$ cat config.mk
export PLATFORM = asap7
export DESIGN_NAME = mem_arbiter
export DESIGN_NICKNAME = d
export VERILOG_FILES = /design/src/rtl/mem_arbiter.sv
export SDC_FILE = /design/constraint.sdc
export NUM_CORES = 1
export LEC_CHECK = 0
export BUFFER_PORTS_ARGS = -buffer_cell BUFx2_ASAP7_75t_R
export CAP_MARGIN = 30
export CORE_UTILIZATION = 40
export CORNER = BC
export CTS_CLUSTER_DIAMETER = 5
export DETAILED_ROUTE_END_ITERATION = 10
export PLACE_DENSITY = 0.65
export REMOVE_ABC_BUFFERS = 1
export SKIP_CTS_REPAIR_TIMING = 1
export SLEW_MARGIN = 30
export SYNTH_ARGS = -nofsm -noshare
export SYNTH_HDL_FRONTEND = slang
export SYNTH_SLANG_ARGS = --single-unit
$ cat constraint.sdc
# times in ps, capacitances in fF
create_clock -name clk -period 220 [get_ports clk]
set_input_delay 22 -clock clk [delete_from_list [all_inputs] [get_ports clk]]
set_output_delay 22 -clock clk [all_outputs]
set_load 2 [all_outputs]
$ cat src/rtl/mem_arbiter.sv
// Arbitrates I- and D-cache block transfers onto one memory port; D has priority, bounded by D_MAX_CONSEC.
// Latency: grant edge, MEM_LATENCY access cycles, one DONE cycle, one IDLE cycle; requesters hold req until done.
module mem_arbiter #(
    parameter int MEM_LATENCY  = 4,
    parameter int D_MAX_CONSEC = 2
) (
    input  logic        clk,
    input  logic        reset_n,
    input  logic        i_req,
    input  logic [15:0] i_addr,
    output logic        i_done,
    output logic [63:0] i_rdata,
    input  logic        d_req,
    input  logic        d_we,
    input  logic [15:0] d_addr,
    input  logic [63:0] d_wdata,
    output logic        d_done,
    output logic [63:0] d_rdata,
    output logic [15:0] m_address,
    output logic        m_read,
    output logic        m_write,
    output logic [63:0] m_wdata,
    input  logic [63:0] m_rdata,
    output logic        busy,
    output logic [15:0] i_acc_cnt,
    output logic [15:0] d_acc_cnt
);

    localparam logic [1:0] S_IDLE   = 2'd0;
    localparam logic [1:0] S_ACCESS = 2'd1;
    localparam logic [1:0] S_DONE   = 2'd2;

    localparam logic       OWN_I    = 1'b0;
    localparam logic       OWN_D    = 1'b1;

    localparam logic [3:0] LAST_CYC = 4'(MEM_LATENCY - 1);
    localparam logic [3:0] DMAX     = 4'(D_MAX_CONSEC);

    logic [1:0]  r_state;
    logic        r_owner;
    logic        r_we;
    logic [15:0] r_addr;
    logic [63:0] r_wdata;
    logic [3:0]  r_cyc;
    logic [3:0]  r_dcons;
    logic [63:0] r_i_rdata;
    logic [63:0] r_d_rdata;
    logic [15:0] r_i_acc_cnt;
    logic [15:0] r_d_acc_cnt;

    logic        w_any_req;
    logic        w_grant_d;
    logic        w_access;
    logic        w_done;

    // A waiting I request overrides D once D has taken DMAX grants in a row.
    assign w_any_req = i_req | d_req;
    assign w_grant_d = d_req & ~(i_req & (r_dcons == DMAX));

    always_ff @(posedge clk or negedge reset_n) begin
        if (!reset_n) begin
            r_state     <= S_IDLE;
            r_owner     <= OWN_I;
            r_we        <= 1'b0;
            r_addr      <= 16'h0000;
            r_wdata     <= 64'h0;
            r_cyc       <= 4'd0;
            r_dcons     <= 4'd0;
            r_i_rdata   <= 64'h0;
            r_d_rdata   <= 64'h0;
            r_i_acc_cnt <= 16'h0000;
            r_d_acc_cnt <= 16'h0000;
        end else begin
            case (r_state)
                S_IDLE: begin
                    if (!i_req) begin
                        r_dcons <= 4'd0;
                    end
                    if (w_any_req) begin
                        r_state <= S_ACCESS;
                        r_cyc   <= 4'd0;
                        if (w_grant_d) begin
                            r_owner <= OWN_D;
                            r_we    <= d_we;
                            r_addr  <= {d_addr[15:2], 2'b00};
                            r_wdata <= d_wdata;
                            if (i_req) begin
                                r_dcons <= r_dcons + 4'd1;
                            end
                        end else begin
                            r_owner <= OWN_I;
                            r_we    <= 1'b0;
                            r_addr  <= {i_addr[15:2], 2'b00};
                            r_wdata <= 64'h0;
                            r_dcons <= 4'd0;
                        end
                    end
                end
                S_ACCESS: begin
                    r_cyc <= r_cyc + 4'd1;
                    if (r_cyc == LAST_CYC) begin
                        r_state <= S_DONE;
                        if (!r_we) begin
                            if (r_owner == OWN_D) begin
                                r_d_rdata <= m_rdata;
                            end else begin
                                r_i_rdata <= m_rdata;
                            end
                        end
                    end
                end
                S_DONE: begin
                    r_state <= S_IDLE;
                    if (r_owner == OWN_D) begin
                        r_d_acc_cnt <= r_d_acc_cnt + 16'd1;
                    end else begin
                        r_i_acc_cnt <= r_i_acc_cnt + 16'd1;
                    end
                end
                default: begin
                    r_state <= S_IDLE;
                end
            endcase
        end
    end

    // Memory-side outputs decode from registered state, so reset zeroes them immediately.
    assign w_access  = (r_state == S_ACCESS);
    assign w_done    = (r_state == S_DONE);

    assign m_read    = w_access & ~r_we;
    assign m_write   = w_access & r_we;
    assign m_address = w_access ? r_addr : 16'h0000;
    assign m_wdata   = (w_access && r_we) ? r_wdata : 64'h0;

    assign i_done    = w_done & (r_owner == OWN_I);
    assign d_done    = w_done & (r_owner == OWN_D);
    assign busy      = (r_state != S_IDLE);

    assign i_rdata   = r_i_rdata;
    assign d_rdata   = r_d_rdata;
    assign i_acc_cnt = r_i_acc_cnt;
    assign d_acc_cnt = r_d_acc_cnt;

endmodule

==> results of run 1 <==
-- layout make-up --
| type | count | area, sq um |
|---|---|---|
| timing repair buffer | 914 | 71.7 |
| clock inverter | 15 | 1.22 |
| inverter | 254 | 11.2 |
| tie | 252 | 11.0 |
| fill | 1990 | 155 |
| sequential | 250 | 94.8 |
| tap | 150 | 4.37 |
| clock buffer | 48 | 7.96 |
| multi-input combinational | 624 | 58.6 |
-- layout by cell type, fill, tap and decap left out, drive strengths merged --
cell type  synthesis  layout
OR5                3       3
AO32               1       1
OR4               11      12
OR2                2       2
AND4               3       3
OAI21              9       9
AND2              15      15
AOI21              2       2
TIELO              1       2
OA21               2       2
AO21             200     200
TIEHI              1     250
BUF               73     962
XNOR2             27      27
OR3               44      44
NOR2             195     195
OA211             15      15
DFFASRHQN        250     250
NAND2              4       4
INV              254     269
AND3              90      90
-- logic make-up after synthesis --
| group | after synthesis | share of synthesized area [%] |
|---|---|---|
| XOR/XNOR | 27 | 2.60 |
| buffers and inverters | 327 | 9.79 |
| flip-flops | 250 | 56.1 |
| AO/OA/AOI/OAI | 229 | 12.3 |
| AND/OR/NAND/NOR | 367 | 19.2 |
| other | 2 | 0.0518 |
-- sequential cells by signal (all words and copies together) (netlist names), 4 cells and up --
register   flops
r_addr        14
r_wdata       64
i_acc_cnt     16
d_rdata       64
r_dcons        4
d_acc_cnt     16
r_cyc          4
i_rdata       64
-- power breakdown --
part           internal (uW)  total [uW]  switching [uW]  leakage, uW
Clock                    964        1660             701      0.00778
Sequential              2680        3260             580       0.0277
Combinational           2250        4300            2050       0.0975
Total                   5890        9220            3330        0.133
-- per-stage QoR --
step	std cells	worst slack, ps	setup TNS (ps)	hold slack, ps
6_report	2507	-46.4	-2846	-25.7
5_1_grt	2507	-55.7	-3653	-32.2
4_1_cts	2062	-59.4	-3649	-39.7
3_5_place_dp	1999	6.92	0	38.1
3_3_place_gp	1999	6.76	0	37.9
2_1_floorplan	1379	-288	-53381	5.10
-- critical path: cells and delay by family, from the launching register on --
family        cells  cell delay (ps)
buf+inv           4               62
flops             1               52
simple gates      2               50
-- per-layer routing --
| layer | track usage [%] | routed length, um | vias up |
|---|---|---|---|
| M1 | - | - | 5722 |
| M2 | 23.1 | 1660 | 8073 |
| M3 | 18.0 | 2270 | 1245 |
| M4 | 5.78 | 754 | 231 |
| M5 | 2.67 | 185 | 0 |
| M6 | 0 | 0 | 0 |
| M7 | 0 | 0 | - |
-- path summary, 6_finish.rpt --
| kind | from | depth (start not counted) | to | slack (ps) |
|---|---|---|---|---|
| max | r_state[1] | 6 | m_wdata[51] | -46 |
| min | d_wdata[24] | 3 | r_wdata[24] | -26 |
| max reg2reg | r_state[1] | 6 | d_acc_cnt[11] | -0.3 |
| min reg2reg | d_acc_cnt[15] | 2 | d_acc_cnt[15] | 43 |
| max in group asynchronous | reset_n | 5 | d_rdata[9] | 133 |
| min in group asynchronous | reset_n | 5 | i_rdata[54] | 12 |
==> results.yml, run 1 <==
logic_synthesis:
  yosys_most_used_dff: "DFFASRHQNx1"
  syn_inst: 1202
  syn_avg_cell_area_sq_um: 0.141
  ys_ff_latch: 250
  share_of_synthesized_area_occupied_by_flip_flops_and_latches_pct: 56.1
  synth.largest_area_cell: "DFFASRHQNx1"
  yosys_warnings: 1
  netlist.area_leader.share_pct: 56.1
  synthMostInstantiatedCell: "INVx1"
  synth_async_sr_flop_share_pct: 100
  synth.cell_area_sq_um: 169
  ys_top_cells_by_area: "DFFASRHQNx1, AO21x1, NOR2x1"
  yosysUniqueCellTypes: 24
  synth_top_cells_by_count: "INVx1, DFFASRHQNx1, AO21x1"
global_route:
  track_usage_pct: 9.98
  largest_net_degree_at_the_start_of_global_routing: 61
  grt_pass1_vias: 12200
  grt_first_pass_wirelength_um: 6530
  overflow: 0
power_and_ir_drop:
  power.total_uw: 9220
  peakVddDrop_mv: 12.7
  static-leakage-power_uw: 0.133
  power_density_nw_per_um2: 35300
floorplanning:
  die_h_um: 22.6
  die-width_um: 22.6
  io-pin-count: 410
  initial_utilization_pct: 40.7
  floorplan.die_area_sq_um: 509
  core_sq_um: 416
  row_count: 75
cells_and_area:
  layout.core_utilization_pct: 62.8
  finalInstanceArea_sq_um: 261
  finalNetCount: 2498
  drive_gt1_share_pct: 44.5
  num_antenna_cells: 0
  syn_to_final_growth_pct: 54.3
run_status:
  status: "finished, violations left"
  violations: "hold timing, setup timing"
worst_setup_path:
  timing.critical_path.from_type: "flop"
  cp_cell_sequence: "INVx1 > OR3x4 > BUFx4f > BUFx12f > NOR2x1 > BUFx2"
  worst_setup_path_end_kind: "primary output"
  worst-path-max-fanout: 16
  critical-path-max-stage-delay_ps: 52
  criticalPathCategory: "reg2out"
  critical-path-slowest-cell: "DFFASRHQNx1"
  critical_path_required_ps: 198
  worst-endpoint-arrival_ps: 244
timing:
  min_period_over_period_pct: 121
  setup_repair_after_global_routing_missed_its_margin: "yes"
  timing_worst_slew_pin_value_ps: 182
  clock.fmax_ghz: 3.75
  report.final.slew_viol_count: 0
  post_layout_min_period_ps: 266
  worst_slack_ps: -46.4
  count_of_endpoints_failing_hold_in_the_final_timing_report: 83
  clock_skew_ps: 4.40
  fin_worst_hold_slack_ps: -25.7
  setup_viol: 76
  max_slew_margin_pct: 43.2
min_path:
  min_path_type: "in2reg"
cts:
  clockBufferDepth: 3
  cts_tree: "done"
  clock_root_buffer_master: "BUFx4"
  clock_tree.htree_level_count: 2
  clock-sinks: 250
  source_to_sink_clock_delay_at_the_later_pin_of_the_worst_skew_pair_ps: 71
  numCtsBuffers: 37
  cts.clk_slew.worst_paths_ps: 11
placement:
  post_dp_cell_area_sq_um: 216
  detailedPlacementHpwl_um: 3260
  gp_congestion: 0.554
  buffer_ports.inserted: 403
detailed_routing:
  wire_per_inst_um: 1.94
  route.antenna.remaining_nets: 0
  first_pass_iters: 4
  via_count: 15300
  route.final.wire_length_um: 4870
  first_iter_violations: 270
  avgViaCountPerCell: 6.09
  drc: 0
flow_run:
  max_cap_violations: 0
Power figures use the tool's default switching activity.
==> run 2, diff against run 1 <==
==> constraint.sdc (replaced) <==
# times in ps, capacitances in fF
create_clock -name clk -period 220 [get_ports clk]
set_input_delay 22 -clock clk [delete_from_list [all_inputs] [get_ports clk]]
set_output_delay 22 -clock clk [all_outputs]
set_load 0.5 [all_outputs]
==> run 2 against run 1 <==
The flow still finishes with violations (hold timing, setup timing). Combinational power fell by 13%. Maximum frequency rose by 1.7%. Die area did not move. Clock skew rose by 0.15 ps. Critical path depth fell by 1. Register-to-register slack improved by 5 ps. Count of clock-buffer cells in the layout rose by 1. Power fell by 5.5%. Largest power group unchanged. Worst hold slack improved by 5.8 ps. Sequential power barely moved. First-iteration DRC count rose by 18%.
==> results.yml, run 2 (synthesized netlist as in run 1, its figures left out) <==
cts:
  clockBufferDepth: 3
  numCtsBuffers: 37
  source_to_sink_clock_delay_at_the_later_pin_of_the_worst_skew_pair_ps: 72
  clock_root_buffer_master: "BUFx4"
  cts_tree: "done"
  clock-sinks: 250
  cts.clk_slew.worst_paths_ps: 11
  clock_tree.htree_level_count: 2
min_path:
  min_path_type: "in2reg"
  worst_hold_path.num_cells: 3
power_and_ir_drop:
  power_density_nw_per_um2: 33600
  internal_power_uw: 5750
  sw_frac_of_total_pct: 34.0
  power.clock.fraction_pct: 19.5
  static-leakage-power_uw: 0.130
  peakVddDrop_mv: 10.4
  combinationalPowerShare_pct: 43.0
  power.total_uw: 8720
  power.net_switching_uw: 2970
  seqPwrFrac_pct: 37.5
cells_and_area:
  regArea_sq_um: 94.8
  syn_to_final_growth_pct: 53.3
  drive_gt1_share_pct: 44.4
  multiInputGateArea_sq_um: 58.7
  finalNetCount: 2484
  nFillCells: 2018
  layoutNonFillerInstCount: 2494
  num_antenna_cells: 0
  layout_commonest_cell: "BUFx2"
  layout.cells.most_common_list: "BUFx2, INVx1, DFFASRHQNx1, TIEHIx1, AO21x1"
timing:
  fin_worst_hold_slack_ps: -19.9
  clock_skew_ps: 4.55
  report.final.slew_viol_count: 0
  clock.fmax_ghz: 3.82
  max_slew_margin_pct: 41.2
  setup_repair_after_global_routing_missed_its_margin: "yes"
  setup_viol: 68
  post_layout_min_period_ps: 262
  timing_worst_slew_pin_value_ps: 188
  min_period_over_period_pct: 119
  count_of_endpoints_failing_hold_in_the_final_timing_report: 68
  worst_slack_ps: -41.9
global_route:
  largest_net_degree_at_the_start_of_global_routing: 65
  grt_pass1_vias: 12100
  grt_first_pass_wirelength_um: 6500
  overflow: 0
  track_usage_pct: 9.86
floorplanning:
  die-width_um: 22.6
  io-pin-count: 410
  row_count: 75
  die_h_um: 22.6
  initial_utilization_pct: 40.7
  floorplan.die_area_sq_um: 509
  core_sq_um: 416
flow_run:
  max_cap_violations: 0
detailed_routing:
  avgViaCountPerCell: 6.14
  route.antenna.remaining_nets: 0
  first_pass_iters: 4
  drc: 0
  first_iter_violations: 319
  route.final.wire_length_um: 4830
  via_count: 15300
  wire_per_inst_um: 1.94
placement:
  detailedPlace.worstSlack_ps: 8.36
  buffer_ports.inserted: 403
  detailedPlacementHpwl_um: 3230
  place_inst: 1993
  gp_congestion: 0.561
worst_setup_path:
  critical_path_required_ps: 198
  worst_setup_path_end_kind: "primary output"
  criticalPathCategory: "reg2out"
  cp_cell_sequence: "INVx1 > OR3x2 > BUFx6f > NOR2x1 > BUFx2"
  worst-path-max-fanout: 20
  timing.critical_path.from_type: "flop"
  worstRegToRegCells: 7
  critical-path-slowest-cell: "DFFASRHQNx1"
  worst-endpoint-arrival_ps: 240
  critical-path-max-stage-delay_ps: 53
  worstSetupPathDepth: 5
  timing.critical_path.buf_inv: 3
  crit_family: "flip-flops"
run_status:
  status: "finished, violations left"
  violations: "hold timing, setup timing"
## run 2: changes by cell type in the layout (fill, tap and decap cells not counted), sizes merged
cell     change
INV          -1
CKINVDC      +1
OR4          -1
BUF         -12
## run 2: power by group through the flow
stage	clock, uW	combinational [uW]	sequential [uW]
after global routing	1780	3930	3310
after global placement	0	3290	3260
after CTS	1720	3320	3250
after detailed placement	0	3310	3270
after floorplan	0	2220	3220
final	1700	3750	3270
## run 2: worst reg2reg max path: stages, from the launching register on
cell,delay (ps)
DFFASRHQNx1,53
BUFx3,20
AND2x4,18
OA21x2,30
BUFx6f,25
AND3x1,32
BUFx2,14
AO21x1,11
## run 2: area by class of cell
| cell class | instances | share of cell area, % |
|---|---|---|
| clock buffers | 49 | 3.12 |
| clock inverters | 15 | 0.591 |
| inverters | 254 | 4.30 |
| multi-input cells | 623 | 22.6 |
| flip-flops and latches | 250 | 36.6 |
| well taps | 150 | 1.69 |
| tie cells | 252 | 4.25 |
| repair buffers | 901 | 26.8 |
## run 2: stage by stage
stage	hold slack (ps)	cell area [sq um]	util, %	setup TNS (ps)
floorplan	5.10	175	-	-51457
global placement	37.9	215	51.8	0
detailed placement	38.1	215	51.8	0
CTS	-41.1	225	54.1	-3089
global route	-26.0	259	62.4	-2979
finish	-19.9	259	62.4	-2267
## run 2: path summary, 6_finish.rpt
check,startpoint,endpoint,slack (ps)
setup / recovery,r_state[1],m_wdata[63],-42
setup reg to reg,r_state[1],r_wdata[14],4
max in group asynchronous,reset_n,i_rdata[55],133
hold / removal,d_req,r_owner,-20
hold reg to reg,d_acc_cnt[15],d_acc_cnt[15],43
min in group asynchronous,reset_n,i_rdata[2],7
## run 2: layer usage
| metal | wire length, um | up-vias | GRT usage (%) |
|---|---|---|---|
| M4 | 751 | 218 | 5.89 |
| M5 | 183 | 3 | 2.67 |
| M3 | 2230 | 1220 | 17.3 |
| M7 | 0 | - | 0 |
| M6 | 2 | 0 | 0 |
| M2 | 1660 | 8185 | 23.2 |
| M1 | - | 5692 | - |
==> run 3, diff against run 2 <==
--- a/config.mk
+++ b/config.mk
@@ -6,7 +6,8 @@
 export NUM_CORES = 1
 export LEC_CHECK = 0
 export BUFFER_PORTS_ARGS = -buffer_cell BUFx2_ASAP7_75t_R
-export CAP_MARGIN = 30
+export CAP_MARGIN = 5
+export CORE_ASPECT_RATIO = 2
 export CORE_UTILIZATION = 40
 export CORNER = BC
 export CTS_CLUSTER_DIAMETER = 5
==> run 3 against run 2 <==
The run still ends with hold timing, setup timing unresolved. Largest cell class unchanged. Maximum frequency down 0.60%. Register-to-register slack worse by 14 ps. Sequential share of layout area down 0.95 points. Sequential power about the same. Routed wire length up 0.23%.
==> results.yml, run 3 (synthesized netlist as in run 1, its figures left out) <==
run_status:
  status: "finished, violations left"
  violations: "hold timing, setup timing"
detailed_routing:
  wire_per_inst_um: 1.89
  m3WireLength_um: 2510
  first_iter_violations: 323
  avgViaCountPerCell: 5.89
  route.antenna.remaining_nets: 0
  via_count: 15100
  first_pass_iters: 4
  wire_length_on_m4_um: 567
  route.final.wire_length_um: 4840
  drc: 0
  drt-m2-wl_um: 1590
worst_setup_path:
  criticalPathCategory: "reg2out"
  worst-path-max-fanout: 7
  critical_path_required_ps: 198
  worst-endpoint-arrival_ps: 242
  reg2reg_from: "r_dcons[2]"
  setup.worst_path.start: "r_state[1]"
  worst-r2r-setup-slack_ps: -10
  timing.critical_path.from_type: "flop"
  worst_setup_path_end_kind: "primary output"
cts:
  clock-sinks: 250
  cts.clk_slew.worst_paths_ps: 13
  clockBufferDepth: 3
  source_to_sink_clock_delay_at_the_later_pin_of_the_worst_skew_pair_ps: 74
  cts_tree: "done"
  clock_tree.htree_level_count: 1
  numCtsBuffers: 25
  clock_root_buffer_master: "BUFx8"
floorplanning:
  core_sq_um: 418
  floorplan.die_area_sq_um: 514
  initial_utilization_pct: 40.4
  die_h_um: 31.1
  die-width_um: 16.5
  io-pin-count: 410
  row_count: 107
power_and_ir_drop:
  static-leakage-power_uw: 0.135
  power_density_nw_per_um2: 34600
  combinationalPowerShare_pct: 43.1
  power.clock.fraction_pct: 21.5
  peakVddDrop_mv: 10.5
  power.net_switching_uw: 3120
  seqPwrFrac_pct: 35.4
  sw_frac_of_total_pct: 33.8
  internal_power_uw: 6100
cells_and_area:
  drive_gt1_share_pct: 44.6
  finalInstanceArea_sq_um: 266
  finalNetCount: 2491
  layout.core_utilization_pct: 63.6
  layout_commonest_cell: "BUFx2"
  layout.cells.most_common_list: "BUFx2, INVx1, DFFASRHQNx1, TIEHIx1, AO21x1"
  nFillCells: 1963
  syn_to_final_growth_pct: 57.4
  num_antenna_cells: 0
timing:
  report.final.slew_viol_count: 0
  max_slew_margin_pct: 61.9
  min_period_over_period_pct: 120
  setup_viol: 119
  timing_worst_slew_pin_value_ps: 122
  worst_slack_ps: -43.5
  fin_tns_setup_ps: -2977
  count_of_endpoints_failing_hold_in_the_final_timing_report: 78
  clock_skew_ps: 8.47
  post_layout_min_period_ps: 264
  setup_repair_after_global_routing_missed_its_margin: "yes"
  clock.fmax_ghz: 3.79
  fin_worst_hold_slack_ps: -14.5
placement:
  post_dp_cell_area_sq_um: 217
  buffer_ports.inserted: 403
  detailedPlacementHpwl_um: 3290
  gp_congestion: 0.564
  detailedPlace.worstSlack_ps: -1.51
global_route:
  largest_net_degree_at_the_start_of_global_routing: 53
  grt_first_pass_wirelength_um: 6670
  track_usage_pct: 9.90
  grt_pass1_vias: 12200
  overflow: 0
flow_run:
  max_cap_violations: 0
min_path:
  min_path_type: "in2reg"
  timing.hold.worst.start: "i_addr[7]"
run 3: final cells by class:
cell class	count	area, sq um	area share (%)
clock buffer	31	8.65	3.25
clock inverter	15	2.95	1.11
inverter	254	11.2	4.19
multi-input combinational	624	59.1	22.2
sequential	250	94.8	35.6
tap	214	6.24	2.35
tie	252	11.0	4.14
timing repair buffer	919	72.2	27.2
run 3: layer usage:
metal	global-route usage [%]	part of all wire, %	vias to the layer above
M4	4.44	12	189
M1	-	-	5704
M6	0	0	0
M5	3.22	3.5	0
M7	0	0	-
M3	20.2	52	1131
M2	20.8	33	8049
run 3: worst paths after layout:
kind | to | cells after the start
max | m_wdata[25] | 7
min | r_addr[7] | 3
max reg2reg | r_wdata[1] | 6
min reg2reg | d_acc_cnt[15] | 2
max in group asynchronous | d_acc_cnt[13] | 5
min in group asynchronous | r_cyc[2] | 5
run 3: worst max-delay path: stages (launching register included):
cell and delay (ps):
DFFASRHQNx1 43, BUFx3 18, INVx2 6, OR3x2 34
BUFx6f 20, BUFx12f 16, NOR2x1 9, BUFx2 14
run 3: power by group through the flow:
stage	registers, uW	clock network, uW	logic, uW
6_report	3260	1980	3970
3_3_place_gp	3250	0	3320
4_1_cts	3230	2000	3370
5_1_grt	3300	2060	4150
3_5_place_dp	3260	0	3350
2_1_floorplan	3220	0	2220
run 3: per-stage QoR:
step                total power (uW)  std cells
floorplan                       5440       1379
global placement                6580       2059
detailed placement              6610       2059
CTS                             8610       2105
global route                    9520       2559
finish                          9210       2559
